[config.mk]
export PLATFORM = ihp-sg13g2
export DESIGN_NAME = gpu_command_decoder
export DESIGN_NICKNAME = d
export VERILOG_FILES = /design/src/rtl/gpu_cmd_pkg.sv /design/src/rtl/gpu_command_decoder.sv
export SDC_FILE = /design/constraint.sdc
export NUM_CORES = 1
export LEC_CHECK = 0
export BUFFER_PORTS_ARGS = -buffer_cell sg13g2_buf_2
export CORE_UTILIZATION = 28
export DETAILED_ROUTE_END_ITERATION = 8
export GPL_TIMING_DRIVEN = 0
export SYNTH_ARGS = -nofsm -noshare
export SYNTH_HDL_FRONTEND = slang
export SYNTH_SLANG_ARGS = --single-unit
[constraint.sdc]
create_clock -name clk -period 2.2 [get_ports clk]
set_input_delay 0.22 -clock clk [delete_from_list [all_inputs] [get_ports clk]]
set_output_delay 0.22 -clock clk [all_outputs]
set_load 0.02 [all_outputs]
[src/rtl/gpu_cmd_pkg.sv]
// Shared opcode constants and FSM state encoding for the GPU command decoder.
package gpu_cmd_pkg;

  localparam logic [7:0] OpSetP1   = 8'h01;
  localparam logic [7:0] OpSetP2   = 8'h02;
  localparam logic [7:0] OpSetSize = 8'h03;
  localparam logic [7:0] OpFill    = 8'h04;
  localparam logic [7:0] OpBlit    = 8'h05;
  localparam logic [7:0] OpStatus  = 8'h06;

  typedef enum logic [2:0] {
    StIdle,
    StPayload,
    StIssue,
    StWait,
    StStatus
  } state_e;

endpackage

[src/rtl/gpu_command_decoder.sv]
// Decodes the host command byte stream into GPU operand registers and start pulses,
// and answers STATUS requests on the outbound byte stream.
module gpu_command_decoder
  import gpu_cmd_pkg::*;
#(
  parameter int unsigned WIDTH  = 320,
  parameter int unsigned HEIGHT = 200
) (
  input  logic       clk,
  input  logic       rst,
  input  logic       in_valid,
  input  logic [7:0] in_data,
  output logic       in_ready,
  output logic       out_valid,
  output logic [7:0] out_data,
  input  logic       out_ready,
  output logic [8:0] X1,
  output logic [7:0] Y1,
  output logic [8:0] X2,
  output logic [7:0] Y2,
  output logic [8:0] blit_x_width,
  output logic [7:0] blit_y_height,
  output logic       fill_value,
  output logic       start_fill,
  output logic       start_blit,
  input  logic       gpu_busy,
  input  logic       gpu_error,
  output logic       bad_cmd
);

  state_e     state_q;
  logic [1:0] cnt_q;
  logic [7:0] op_q;
  logic [7:0] b0_q;
  logic       b1_bit_q;
  logic       op_fill_q;
  logic       last_error_q;

  logic [1:0] last_idx;
  logic [8:0] pay_w;
  logic       size_ok;

  always_comb begin
    last_idx = (op_q == OpFill) ? 2'd0 : 2'd2;
    pay_w    = {b1_bit_q, b0_q};
    size_ok  = (pay_w != 9'd0) && ({23'd0, pay_w} <= WIDTH) &&
               (in_data != 8'd0) && ({24'd0, in_data} <= HEIGHT);
  end

  assign in_ready  = (state_q == StIdle) || (state_q == StPayload);
  assign out_valid = (state_q == StStatus);
  assign out_data  = (state_q == StStatus) ? {5'b0, bad_cmd, last_error_q, gpu_busy} : 8'h00;

  always_ff @(posedge clk or posedge rst) begin
    if (rst) begin
      state_q       <= StIdle;
      cnt_q         <= 2'd0;
      op_q          <= 8'h00;
      b0_q          <= 8'h00;
      b1_bit_q      <= 1'b0;
      op_fill_q     <= 1'b0;
      last_error_q  <= 1'b0;
      X1            <= 9'd0;
      Y1            <= 8'd0;
      X2            <= 9'd0;
      Y2            <= 8'd0;
      blit_x_width  <= 9'd1;
      blit_y_height <= 8'd1;
      fill_value    <= 1'b0;
      start_fill    <= 1'b0;
      start_blit    <= 1'b0;
      bad_cmd       <= 1'b0;
    end else begin
      start_fill <= 1'b0;
      start_blit <= 1'b0;
      unique case (state_q)
        StIdle: begin
          if (in_valid) begin
            cnt_q <= 2'd0;
            op_q  <= in_data;
            case (in_data)
              OpSetP1, OpSetP2, OpSetSize, OpFill: state_q <= StPayload;
              OpBlit: begin
                op_fill_q <= 1'b0;
                state_q   <= StIssue;
              end
              OpStatus: state_q <= StStatus;
              default:  bad_cmd <= 1'b1;
            endcase
          end
        end
        StPayload: begin
          if (in_valid) begin
            if (cnt_q == last_idx) begin
              cnt_q   <= 2'd0;
              state_q <= StIdle;
              case (op_q)
                OpSetP1: begin
                  X1 <= pay_w;
                  Y1 <= in_data;
                end
                OpSetP2: begin
                  X2 <= pay_w;
                  Y2 <= in_data;
                end
                OpSetSize: begin
                  if (size_ok) begin
                    blit_x_width  <= pay_w;
                    blit_y_height <= in_data;
                  end else begin
                    bad_cmd <= 1'b1;
                  end
                end
                OpFill: begin
                  fill_value <= in_data[0];
                  op_fill_q  <= 1'b1;
                  state_q    <= StIssue;
                end
                default: state_q <= StIdle;
              endcase
            end else begin
              cnt_q <= cnt_q + 2'd1;
              if (cnt_q == 2'd0) begin
                b0_q <= in_data;
              end else begin
                b1_bit_q <= in_data[0];
              end
            end
          end
        end
        StIssue: begin
          if (!gpu_busy) begin
            if (op_fill_q) begin
              start_fill <= 1'b1;
            end else begin
              start_blit <= 1'b1;
            end
            state_q <= StWait;
          end
        end
        StWait: begin
          // The GPU may not raise busy until after the pulse, so skip the pulse cycle.
          if (!(start_fill || start_blit) && !gpu_busy) begin
            last_error_q <= gpu_error;
            state_q      <= StIdle;
          end
        end
        StStatus: begin
          if (out_ready) begin
            bad_cmd <= 1'b0;
            state_q <= StIdle;
          end
        end
        default: state_q <= StIdle;
      endcase
    end
  end

endmodule

After elaboration in Yosys (flattened, before gate mapping)
Index checks and enable logic that the tools add are counted.
- bits in registers: 79
- latch bits: 0
- memory bits (writable): 0
- memory bits (read-only): 0
- input port bits: 14
- output and inout port bits: 65
- word-level logic and storage cells: 112
- memories kept: 0
- add/subtract/negate cells: 1
- $mul: 0
- divide/modulo/power cells: 0
- magnitude comparators: 2
- equal/unequal tests: 27
- shifts and indexed selects: 0
- mux-type cells: 35
- bitwise gates (word level): 2
- reduce and logical (&&, ||, !) cells: 28
- operators by type and width (kind ; count):
    $eq A8 B2 Y1 const B ; 4
    $eq A8 B3 Y1 const B ; 4
    $mux W3 ; 7
    $reduce_and A4 Y1 ; 5
    $mux W1 ; 18
    $eq A8 B1 Y1 const B ; 2
    $pmux W3 S5 ; 1
    $ne A2 B2 Y1 const B ; 7
    $mux W2 ; 5
    $le A9 B9 Y1 const B ; 1
    $pmux W3 S3 ; 1
    $reduce_bool A9 Y1 ; 1
    $le A8 B8 Y1 const B ; 1
    $ne A2 B1 Y1 const B ; 4
    $reduce_and A8 Y1 ; 1
    $reduce_bool A8 Y1 ; 1
    $reduce_and A7 Y1 ; 1
    $eq A3 B2 Y1 const B ; 2
    $reduce_and A6 Y1 ; 1
    $reduce_or A6 Y1 ; 1
    $reduce_and A5 Y1 ; 1
    $logic_and A1 B1 Y1 ; 4
    $ne A4 B1 Y1 const B ; 1
    $pmux W2 S2 ; 1
    16 further kinds ; 20

Depth between registers and ports, before layout
Gate-level depths: netlist (run 1).
- depth in word-level cells: 9
- mapped depth: 8
- depth with buffers taken out: 6

Least setup slack after synthesis (run 1)
OpenSTA, ideal clock, no wires.
- path kind: flip-flop to flip-flop
- start: reg state_q[1]
- end: reg blit_x_width[8]
- library setup time: 0.122 ns
- arrival: 1.325 ns
- data required time: 2.078 ns
- setup slack: 0.753 ns
- stages on the path, launching flop included: 9
- buffers on the path: 2
- period minus slack after synthesis: 1.447 ns
- path through: dfrbpq_1 -> buf_8 -> nor2b_2 -> nand3_1 -> nor2_2 -> nand3_1 -> nor3_2 -> buf_8 -> mux2_1
- longest elaborated chain between the ends: 2
- ends and longest elaborated chain (element ; line ; text):
    start: declaration ; gpu_command_decoder.sv:31 ; state_e state_q;
    start signal: assignment ; gpu_command_decoder.sv:56 ; state_q <= StIdle;
    start signal: assignment ; gpu_command_decoder.sv:82 ; OpSetP1, OpSetP2, OpSetSize, OpFill: state_q <= StPayload;
    start signal: assignment ; gpu_command_decoder.sv:85 ; state_q <= StIssue;
    $eq A3 B1 Y1 ; gpu_command_decoder.sv:76 ; unique case (state_q)
    $reduce_and A5 Y1 (no source line) ; -- ;
    end signal: assignment ; gpu_command_decoder.sv:108 ; blit_x_width <= pay_w;
    end: declaration ; gpu_command_decoder.sv:21 ; output logic [8:0] blit_x_width,
Every way passes these cells.
A chain may end at the register's enable or synchronous reset.

Final worst setup path (run 1)
- start: reg state_q[1]
- end: reg Y1[1]
- longest elaborated chain between the ends: 2
- ends and longest elaborated chain (element ; line ; text):
    $eq A3 B1 Y1 ; gpu_command_decoder.sv:76 ;
    $reduce_and A4 Y1 (no source line) ; -- ;
    end signal: assignment ; gpu_command_decoder.sv:100 ; Y1 <= in_data;
    end: declaration ; gpu_command_decoder.sv:18 ; output logic [7:0] Y1,
Every way passes these cells.

==> results of run 1 <==
-- Yosys cell counts --
library cell,count,area (um^2)
a21oi_1,2,18.1
nand2_1,8,58.1
nor3_2,4,65.3
nor2_1,8,58.1
nor2_2,1,10.9
buf_4,5,72.6
dfrbpq_1,79,3870
mux2_1,62,1120
nor4_1,8,87.1
or3_1,2,25.4
mux2_2,7,140
buf_1,8,58.1
and2_1,8,72.6
nand3b_1,1,12.7
nand4_1,4,43.5
o21ai_1,11,99.8
nand2b_1,4,36.3
tielo,1,7.26
inv_1,17,92.5
nor4_2,1,21.8
xnor2_1,1,14.5
buf_8,4,94.3
a21o_1,2,25.4
nor2b_2,1,12.7
inv_4,1,10.9
nand3_1,12,109
nor3_1,12,109
or4_1,3,43.5
a22oi_1,4,43.4
-- final timing paths --
check / slack, ns / end / start / cells past startpoint
hold / removal: 0.13 / last_error_q / gpu_error / 2
hold reg to reg: 0.29 / start_fill / op_fill_q / 1
max in group asynchronous: 1.14 / b0_q[4] / rst / 6
setup reg to reg: 0.26 / Y1[1] / state_q[1] / 11
min in group asynchronous: 0.50 / Y2[1] / rst / 4
setup / recovery: 0.26 / Y1[1] / state_q[1] / 11
-- per-stage QoR --
stage / cell area (um^2) / TNS, ns / worst slack, ns
6_report: 8120 / 0 / 0.257
5_1_grt: 8120 / 0 / 0.160
4_1_cts: 8120 / 0 / 0.268
3_5_place_dp: 7320 / -1.45 / -0.105
3_3_place_gp: 7120 / -13.93 / -0.197
2_1_floorplan: 6470 / 0 / 0.401
-- sequential cells by signal (all words and copies together), names as in the netlist, 2 cells and up --
| signal | cells |
|---|---|
| Y1 | 8 |
| b0_q | 8 |
| blit_x_width | 9 |
| X2 | 9 |
| Y2 | 8 |
| blit_y_height | 8 |
| cnt_q | 2 |
| state_q | 3 |
| X1 | 9 |
| op_q | 8 |
-- power by group through the flow --
stage | Clock, mW | Combinational (mW) | Sequential (mW)
after detailed placement | 0 | 0.449 | 2.34
final | 1.55 | 0.453 | 2.32
after CTS | 1.58 | 0.452 | 2.32
after global placement | 0 | 0.415 | 2.34
after global routing | 1.64 | 0.500 | 2.34
after floorplan | 0 | 0.332 | 2.30
-- per-layer routing --
layer | vias up | global-route usage [%] | routed length, um
Metal4 | 2 | 0.0901 | 225
Metal3 | 51 | 8.76 | 6220
Metal2 | 1162 | 13.4 | 7250
Metal1 | 1307 | - | -
Metal5 | - | 0 | 3
-- critical path, delay by kind of cell (launching register included) --
| family | cells | cell delay (ns) |
|---|---|---|
| and+or+nand+nor | 5 | 0.75 |
| DFF | 1 | 0.18 |
| buffers and inverters | 5 | 0.67 |
| muxes | 1 | 0.23 |
-- area by class of cell --
class | count | area (um^2) | share of cell area, %
multi-input cells | 166 | 2230 | 27.5
clock buffers | 17 | 749 | 9.23
plain buffers | 17 | 225 | 2.77
repair buffers | 103 | 894 | 11.0
flip-flops and latches | 79 | 3870 | 47.7
clock inverters | 1 | 5.44 | 0.0671
tie cells | 5 | 36.3 | 0.447
inverters | 18 | 103 | 1.27
-- cell families (layout without fill, tap and decap cells) --
group	count (synthesis)	after routing
flops	79	79
compound gates	19	19
mux	69	69
xor+xnor	1	1
buf+inv	35	156
other cells	1	5
simple gates	77	77
==> run summary, run 1 <==
first-pass detailed-route iteration total -> 4
Tapcells -> 0
WS Path Type -> flop to flop
Core ar. -> 22300 um^2
Pleak -> 944 nW
Sw Share -> 19.1%
Seq cells post-synth -> 79
Syn Inst Count -> 281
Die H -> 187 um
CP required -> 2.37 ns
pins over their fanout limit -> 1
IO Port Bufs -> 72
Fmax achieved -> 515 MHz
unrepaired setup endpoints after global routing -> no
Total GRT Usage -> 5.44%
Crit Path Max Fanout -> 8
CP Launch Type -> flop
compound-gate portion of the synthesized area -> 2.90%
largest net degree at the start of global routing -> 17
CP max stage delay -> 0.27 ns
peak supply drop -> 8.55 mV
vias per cell -> 6.21
multiplexer share of the synthesized area -> 19.6%
P_sw -> 0.825 mW
vias in the first global route -> 2780
DR WL/cell -> 33.7 um
Placed Cells -> 384
clk slew on worst S/H paths -> 0.03 ns
post-synthesis xor/xnor area fraction -> 0.225%
slowest CP cell -> buf_1
critical path's most frequent cell -> buf_8
non-filler cells, final -> 406
Clock Latency Late Sink -> 0.29 ns
Int Pwr -> 3.50 mW
Fillers -> 1377
Clk pwr share -> 35.9%
largest family of logic cells by synthesized area -> multiplexers
Post-CTS Setup Inserts -> 4
Logic pwr share -> 10.5%
leading cell type in the layout, fill and taps excluded -> dfrbpq_1
Simple-Gate Fraction of Synth Area -> 11.9%
first-pass GRT wire length -> 20500 um
Initial Util -> 28.9%
CP Capture Type -> flop
TritonCTS Buffers -> 17
Core Util, Final -> 36.4%
status -> complete, but fails checks
hold slack -> 0.127 ns
YS warnings -> 1
final-report hold violation count -> 0
root buffer cell -> buf_8
DRT iter0 DRCs -> 137
clock buffer depth -> 2
Routed WL -> 13700 um
row cnt -> 39
DRT antenna net count -> 0
PnR Total Power -> 4.32 mW
Area Overhead vs Synth -> 26.1%
number of maximum-capacitance violations -> 0
Die X-Extent -> 187 um
Via Count -> 2522
HP Class -> primary input to flop
Seq pwr share -> 53.6%
CTS tree -> done
# clock sinks -> 79
Die ar. -> 34800 um^2
synth unique cells -> 29
share of layout cells above drive strength 1 -> 28.1%
commonest non-fill, non-tap cells in the layout -> 79 x dfrbpq_1, 72 x buf_2, 62 x mux2_1
hold bufs inserted after CTS -> 0
DP Wirelength -> 10400 um
slew margin rel. -> 82.4%
cell area after synthesis -> 6440 um^2
final net count -> 421
IO Pins -> 79
sequential area share after synthesis -> 60.1%
initial antenna violation count -> 0
worst-margin pin slew -> 0.442 ns
gr ovfl total -> 0
Data arrival, critical path -> 2.11 ns
Final Max Slew Viols -> 0
Mapped Avg Cell Area -> 22.9 um^2
n_diodes -> 0
Pwr Density -> 533 nW/um^2
min Tclk post-route -> 1.94 ns
failing checks -> fanout limit
CP Cell Sequence -> buf_8, buf_1, nor2b_2, nand3_1, nor2_2, nand3_1, nor3_2, buf_8, buf_8, buf_1, mux2_1
Final Cycle Share -> 88.3%
drt drc -> 0
Setup Skew -> 0.00925 ns
Setup violations, final -> 0
post-CTS sizing -> 0
H-tree level count -> 4
GPL Wtd Cong -> 0.489
(Power assumes the default switching activity.)
==> inputs of run 2 (changes only) <==
--- a/config.mk
+++ b/config.mk
@@ -6,6 +6,7 @@
 export NUM_CORES = 1
 export LEC_CHECK = 0
 export BUFFER_PORTS_ARGS = -buffer_cell sg13g2_buf_2
+export CORE_MARGIN = 30
 export CORE_UTILIZATION = 28
 export DETAILED_ROUTE_END_ITERATION = 8
 export GPL_TIMING_DRIVEN = 0
==> run summary, run 2 (same netlist as run 1, synthesis figures left out) <==
reg-to-reg critical path endpoint -> X2[4]
unrepaired setup endpoints after global routing -> no
share of layout cells above drive strength 1 -> 28.1% (unchanged)
Crit Path Max Fanout -> 8 (unchanged)
H-tree level count -> 4 (unchanged)
top flop regs -> X1 (9), X2 (9), blit_x_width (9)
IO Pins -> 79 (unchanged)
DRT iter0 DRCs -> 128 (-6.6%)
CTS tree -> done
Clock Latency Late Sink -> 0.30 ns (about the same)
Tapcells -> 0 (unchanged)
DR WL/cell -> 37.2 um (+10%)
Data arrival, critical path -> 2.12 ns (about the same)
Die ar. -> 44800 um^2 (+29%)
vias in the first global route -> 2737 (-1.5%)
gr ovfl total -> 0 (unchanged)
final net count -> 421 (unchanged)
slew margin rel. -> 81.9% (-0.47 points)
clock buffer depth -> 2 (unchanged)
leading cell type in the layout, fill and taps excluded -> dfrbpq_1
hold bufs inserted after CTS -> 0 (unchanged)
Initial Util -> 28.2% (-0.72 points)
IO Port Bufs -> 72 (unchanged)
Die H -> 212 um (+13%)
hold slack -> 0.120 ns (-0.00756 ns)
status -> complete, but fails checks
TNS Setup -> 0 ns (unchanged)
Pwr Density -> 535 nW/um^2 (+0.41%)
Final Cycle Share -> 88.5% (+0.13 points)
vias per cell -> 6.31 (+1.6%)
non-filler cells, final -> 406 (unchanged)
number of maximum-capacitance violations -> 0 (unchanged)
DRT antenna net count -> 0 (unchanged)
Die X-Extent -> 212 um (+13%)
Fmax achieved -> 514 MHz (-0.15%)
Placed Cells -> 384 (unchanged)
Core ar. -> 22900 um^2 (+2.6%)
HP Class -> primary input to flop
initial antenna violation count -> 0 (unchanged)
GPL Wtd Cong -> 0.523 (+7.0%)
Worst Setup EP -> X2[4]
failing checks -> fanout limit
Final Max Slew Viols -> 0 (unchanged)
# clock sinks -> 79 (unchanged)
commonest non-fill, non-tap cells in the layout -> 79 x dfrbpq_1, 72 x buf_2, 62 x mux2_1
Area Overhead vs Synth -> 26.1% (unchanged)
r2r startpoint -> state_q[1]
peak supply drop -> 6.36 mV (-26%)
HP Start -> gpu_error
worst-margin pin slew -> 0.453 ns (+0.0117 ns)
Routed WL -> 15100 um (+10%)
pins over their fanout limit -> 1 (unchanged)
Critical path origin -> state_q[1]
first-pass GRT wire length -> 21800 um (+6.3%)
n_diodes -> 0 (unchanged)
CP required -> 2.37 ns (about the same)
R2R depth -> 10 (-1)
drt drc -> 0 (unchanged)
largest net degree at the start of global routing -> 17 (unchanged)
min Tclk post-route -> 1.95 ns (+0.00296 ns)
Setup Skew -> 0.00399 ns (-0.00526 ns)
root buffer cell -> buf_8
Via Count -> 2563 (+1.6%)
pre-CTS WS -> -0.0973 ns (+0.00736 ns)
Total GRT Usage -> 4.54% (-0.89 points)
Core Util, Final -> 35.5% (-0.91 points)
final-report hold violation count -> 0 (unchanged)
first-pass detailed-route iteration total -> 4 (unchanged)
min setup slack post-route -> 0.254 ns (-0.00296 ns)
CP Launch Type -> flop
WS Path Type -> flop to flop
TritonCTS Buffers -> 17 (unchanged)
Setup violations, final -> 0 (unchanged)
row cnt -> 40 (+2.6%)
r2r setup slk -> 0.25 ns (about the same)
DP Wirelength -> 11700 um (+12%)
Fillers -> 1417 (+2.9%)
Pleak -> 982 nW (+4.0%)
CP Capture Type -> flop
clk slew on worst S/H paths -> 0.03 ns (about the same)
[run 2: worst min path at each step]
stage	endpoint	depth (start not counted)
2_1_floorplan	start_fill	1
3_3_place_gp	start_fill	1
3_5_place_dp	start_fill	1
4_1_cts	last_error_q	2
5_1_grt	last_error_q	2
6_report	last_error_q	2
[run 2: power breakdown]
group / total, mW / switching, mW / internal, mW
clock: 1.56 / 0.471 / 1.09
sequential: 2.32 / 0.131 / 2.19
combinational: 0.459 / 0.240 / 0.219
[run 2: final cells by class]
class	instances	area, um^2	share of cell area [%]
Timing Repair Buffer	103	894	11.0
Multi-Input combinational cell	166	2230	27.5
Buffer	17	225	2.77
Tie cell	5	36.3	0.447
Inverter	18	103	1.27
Clock inverter	1	5.44	0.0671
Clock buffer	17	749	9.23
Sequential cell	79	3870	47.7
[run 2: what timing repair did]
| item | CTS | global route |
|---|---|---|
| setup buffers | 4 | 0 |
| setup endpoints to repair | 20 | 0 |
| resized for setup | 0 | 0 |
[run 2: critical path, stage by stage, from the launching register on]
cell	delay, ns
dfrbpq_1	0.18
buf_8	0.07
buf_1	0.14
nor2b_2	0.09
nand3_1	0.23
nor2_2	0.08
nand3_1	0.20
nor3_2	0.20
buf_8	0.13
buf_1	0.27
mux2_1	0.23
[run 2: per-stage QoR]
| stage | cell area [um^2] | total power, mW |
|---|---|---|
| final | 8120 | 4.34 |
| after CTS | 8120 | 4.36 |
| after global placement | 7120 | 2.75 |
| after detailed placement | 7320 | 2.79 |
| after floorplan | 6470 | 2.63 |
| after global routing | 8120 | 4.47 |
[run 2: layer usage]
metal   global-route usage (%)  wire (um)  up-vias
Metal4                       0        246        4
Metal1                       -          -     1302
Metal2                    11.4       8140     1201
Metal3                    7.26       6690       56
Metal5                       0          9        -
==> inputs of run 3 (changes only) <==
--- a/config.mk
+++ b/config.mk
@@ -6,10 +6,14 @@
 export NUM_CORES = 1
 export LEC_CHECK = 0
 export BUFFER_PORTS_ARGS = -buffer_cell sg13g2_buf_2
+export CELL_PAD_IN_SITES_DETAIL_PLACEMENT = 1
+export CELL_PAD_IN_SITES_GLOBAL_PLACEMENT = 2
 export CORE_MARGIN = 30
 export CORE_UTILIZATION = 28
+export CTS_CLUSTER_SIZE = 5
 export DETAILED_ROUTE_END_ITERATION = 8
 export GPL_TIMING_DRIVEN = 0
+export PLACE_DENSITY_LB_ADDON = 0.1
 export SYNTH_ARGS = -nofsm -noshare
 export SYNTH_HDL_FRONTEND = slang
 export SYNTH_SLANG_ARGS = --single-unit
==> run summary, run 3 (same netlist as run 1, synthesis figures left out) <==
H-tree level count -> 4 (unchanged)
r2r setup slk -> 0.31 ns (+0.06 ns)
DP Wirelength -> 12100 um (+3.6%)
Clk pwr share -> 36.0% (about the same)
Critical path origin -> state_q[1]
Fmax achieved -> 530 MHz (+3.0%)
vias in the first global route -> 2904 (+6.1%)
CP max stage delay -> 0.27 ns (about the same)
TritonCTS Buffers -> 17 (unchanged)
clock buffer depth -> 2 (unchanged)
WL Metal3 -> 7960 um (+19%)
WS Path Type -> flop to flop
Clock Latency Late Sink -> 0.30 ns (about the same)
Seq pwr share -> 53.4% (about the same)
Final Max Slew Viols -> 0 (unchanged)
clk slew on worst S/H paths -> 0.03 ns (about the same)
worst hold path depth -> 2 (unchanged)
leading cell type in the layout, fill and taps excluded -> dfrbpq_1
PnR Total Power -> 4.33 mW (-0.17%)
failing checks -> fanout limit
commonest non-fill, non-tap cells in the layout -> 79 x dfrbpq_1, 72 x buf_2, 62 x mux2_1
post-place instance area -> 7320 um^2 (unchanged)
# clock sinks -> 79 (unchanged)
P_sw -> 0.835 mW (-0.88%)
R2R depth -> 10 (unchanged)
Metal2 Wirelength -> 7570 um (-7.1%)
share of layout cells above drive strength 1 -> 27.9% (-0.18 points)
n_diodes -> 0 (unchanged)
top flop regs -> X1 (9), X2 (9), blit_x_width (9)
GPL Wtd Cong -> 0.520 (-0.57%)
min Tclk post-route -> 1.89 ns (-0.0574 ns)
number of maximum-capacitance violations -> 0 (unchanged)
largest net degree at the start of global routing -> 17 (unchanged)
CP Cell Sequence -> buf_8, buf_1, nor2b_2, nand3_1, nor2_2, nand3_1, nor3_2, buf_8, buf_1, mux2_1
Via Count -> 2499 (-2.5%)
Data arrival, critical path -> 2.06 ns (-0.06 ns)
Total GRT Usage -> 4.74% (+0.20 points)
peak supply drop -> 4.37 mV (-31%)
Pleak -> 951 nW (-3.1%)
Setup violations, final -> 0 (unchanged)
slowest CP cell -> buf_1
Die H -> 212 um (unchanged)
status -> complete, but fails checks
Logic pwr share -> 10.7% (about the same)
Crit Path Max Fanout -> 8 (unchanged)
r2r startpoint -> state_q[1]
initial antenna violation count -> 0 (unchanged)
Initial Util -> 28.2% (unchanged)
Die X-Extent -> 212 um (unchanged)
slew margin rel. -> 79.6% (-2.3 points)
Sw Share -> 19.3% (-0.14 points)
drt drc -> 0 (unchanged)
CTS tree -> done
Pwr Density -> 536 nW/um^2 (+0.12%)
IO Pins -> 79 (unchanged)
post-CTS sizing -> 0 (unchanged)
Setup Skew -> 0.0120 ns (+0.00806 ns)
delay-heaviest family, CP -> simple AND/OR/NAND/NOR gates
CP Depth -> 10 (unchanged)
root buffer cell -> buf_8
final-report hold violation count -> 0 (unchanged)
HP Class -> primary input to flop
Metal4 Routed Length -> 23 um (-91%)
IO Port Bufs -> 72 (unchanged)
first-pass GRT wire length -> 22800 um (+4.7%)
DRT iter0 DRCs -> 77 (-40%)
Routed WL -> 15500 um (+3.0%)
Final Cycle Share -> 85.8% (-2.6 points)
Area Overhead vs Synth -> 25.7%
pins over their fanout limit -> 1 (unchanged)
CP Capture Type -> flop
first-pass detailed-route iteration total -> 4 (unchanged)
final net count -> 420 (-0.24%)
Tapcells -> 0 (unchanged)
CP Launch Type -> flop
reg-to-reg critical path endpoint -> Y1[2]
worst-margin pin slew -> 0.511 ns (+0.0581 ns)
Int Pwr -> 3.50 mW (about the same)
DRT antenna net count -> 0 (unchanged)
Die ar. -> 44800 um^2 (unchanged)
row cnt -> 40 (unchanged)
Worst Setup EP -> Y1[2]
CP bufs+invs -> 4 (unchanged)
DR WL/cell -> 38.4 um (+3.3%)
CP required -> 2.37 ns (about the same)
Core ar. -> 22900 um^2 (unchanged)
vias per cell -> 6.17 (-2.3%)
gr ovfl total -> 0 (unchanged)
unrepaired setup endpoints after global routing -> no
Layout Cell Area excl Fill -> 8090 um^2 (-0.29%)
## run 3: cell count changes in the layout (fill, tap and decap cells not counted)
| cell | change |
|---|---|
| buf_8 | -1 |
## run 3: power by group through the flow
stage / Combinational [mW] / Clock [mW] / Sequential [mW]
floorplan: 0.332 / 0 / 2.30
global placement: 0.437 / 0 / 2.34
detailed placement: 0.464 / 0 / 2.34
CTS: 0.466 / 1.58 / 2.32
global route: 0.511 / 1.64 / 2.34
finish: 0.462 / 1.56 / 2.31
## run 3: cell type report
cell class              instances  area, um^2
plain buffers                  17         225
clock buffers                  17         749
clock inverters                 1        5.44
fillers                      1529       14800
inverters                      18         103
multi-input cells             166        2230
flip-flops and latches         79        3870
tie cells                       5        36.3
repair buffers                102         871
## run 3: what timing repair did
| action | CTS | global route |
|---|---|---|
| setup buffers | 3 | 0 |
| endpoints found under the setup margin | 19 | 0 |
| hold endpoints to repair | 0 | 0 |
| hold buffers | 0 | 0 |
## run 3: through the flow
| step | utilization (%) | hold slack [ns] | setup slack [ns] | instances | TNS (ns) |
|---|---|---|---|---|---|
| 2_1_floorplan | - | 0.267 | 0.401 | 285 | 0 |
| 3_3_place_gp | 31.1 | 0.293 | -0.331 | 357 | -23.82 |
| 3_5_place_dp | 32.0 | 0.292 | -0.130 | 384 | -1.98 |
| 4_1_cts | 35.4 | 0.116 | 0.253 | 405 | 0 |
| 5_1_grt | 35.4 | 0.0925 | 0.174 | 405 | 0 |
| 6_report | 35.4 | 0.127 | 0.311 | 405 | 0 |
## run 3: worst min path at each step
stage                     from            to  slack [ns]
detailed placement   op_fill_q    start_fill        0.29
global route        in_data[2]         Y2[2]        0.09
finish               gpu_error  last_error_q        0.13
floorplan            op_fill_q    start_fill        0.27
CTS                  gpu_error  last_error_q        0.12
global placement     op_fill_q    start_fill        0.29
## run 3: layer usage
| layer | vias to the layer above | global-route usage [%] | share of wire (%) |
|---|---|---|---|
| Metal3 | 11 | 8.73 | 51 |
| Metal4 | 0 | 0 | 0.15 |
| Metal5 | - | 0 | 0 |
| Metal1 | 1302 | - | - |
| Metal2 | 1186 | 10.4 | 49 |
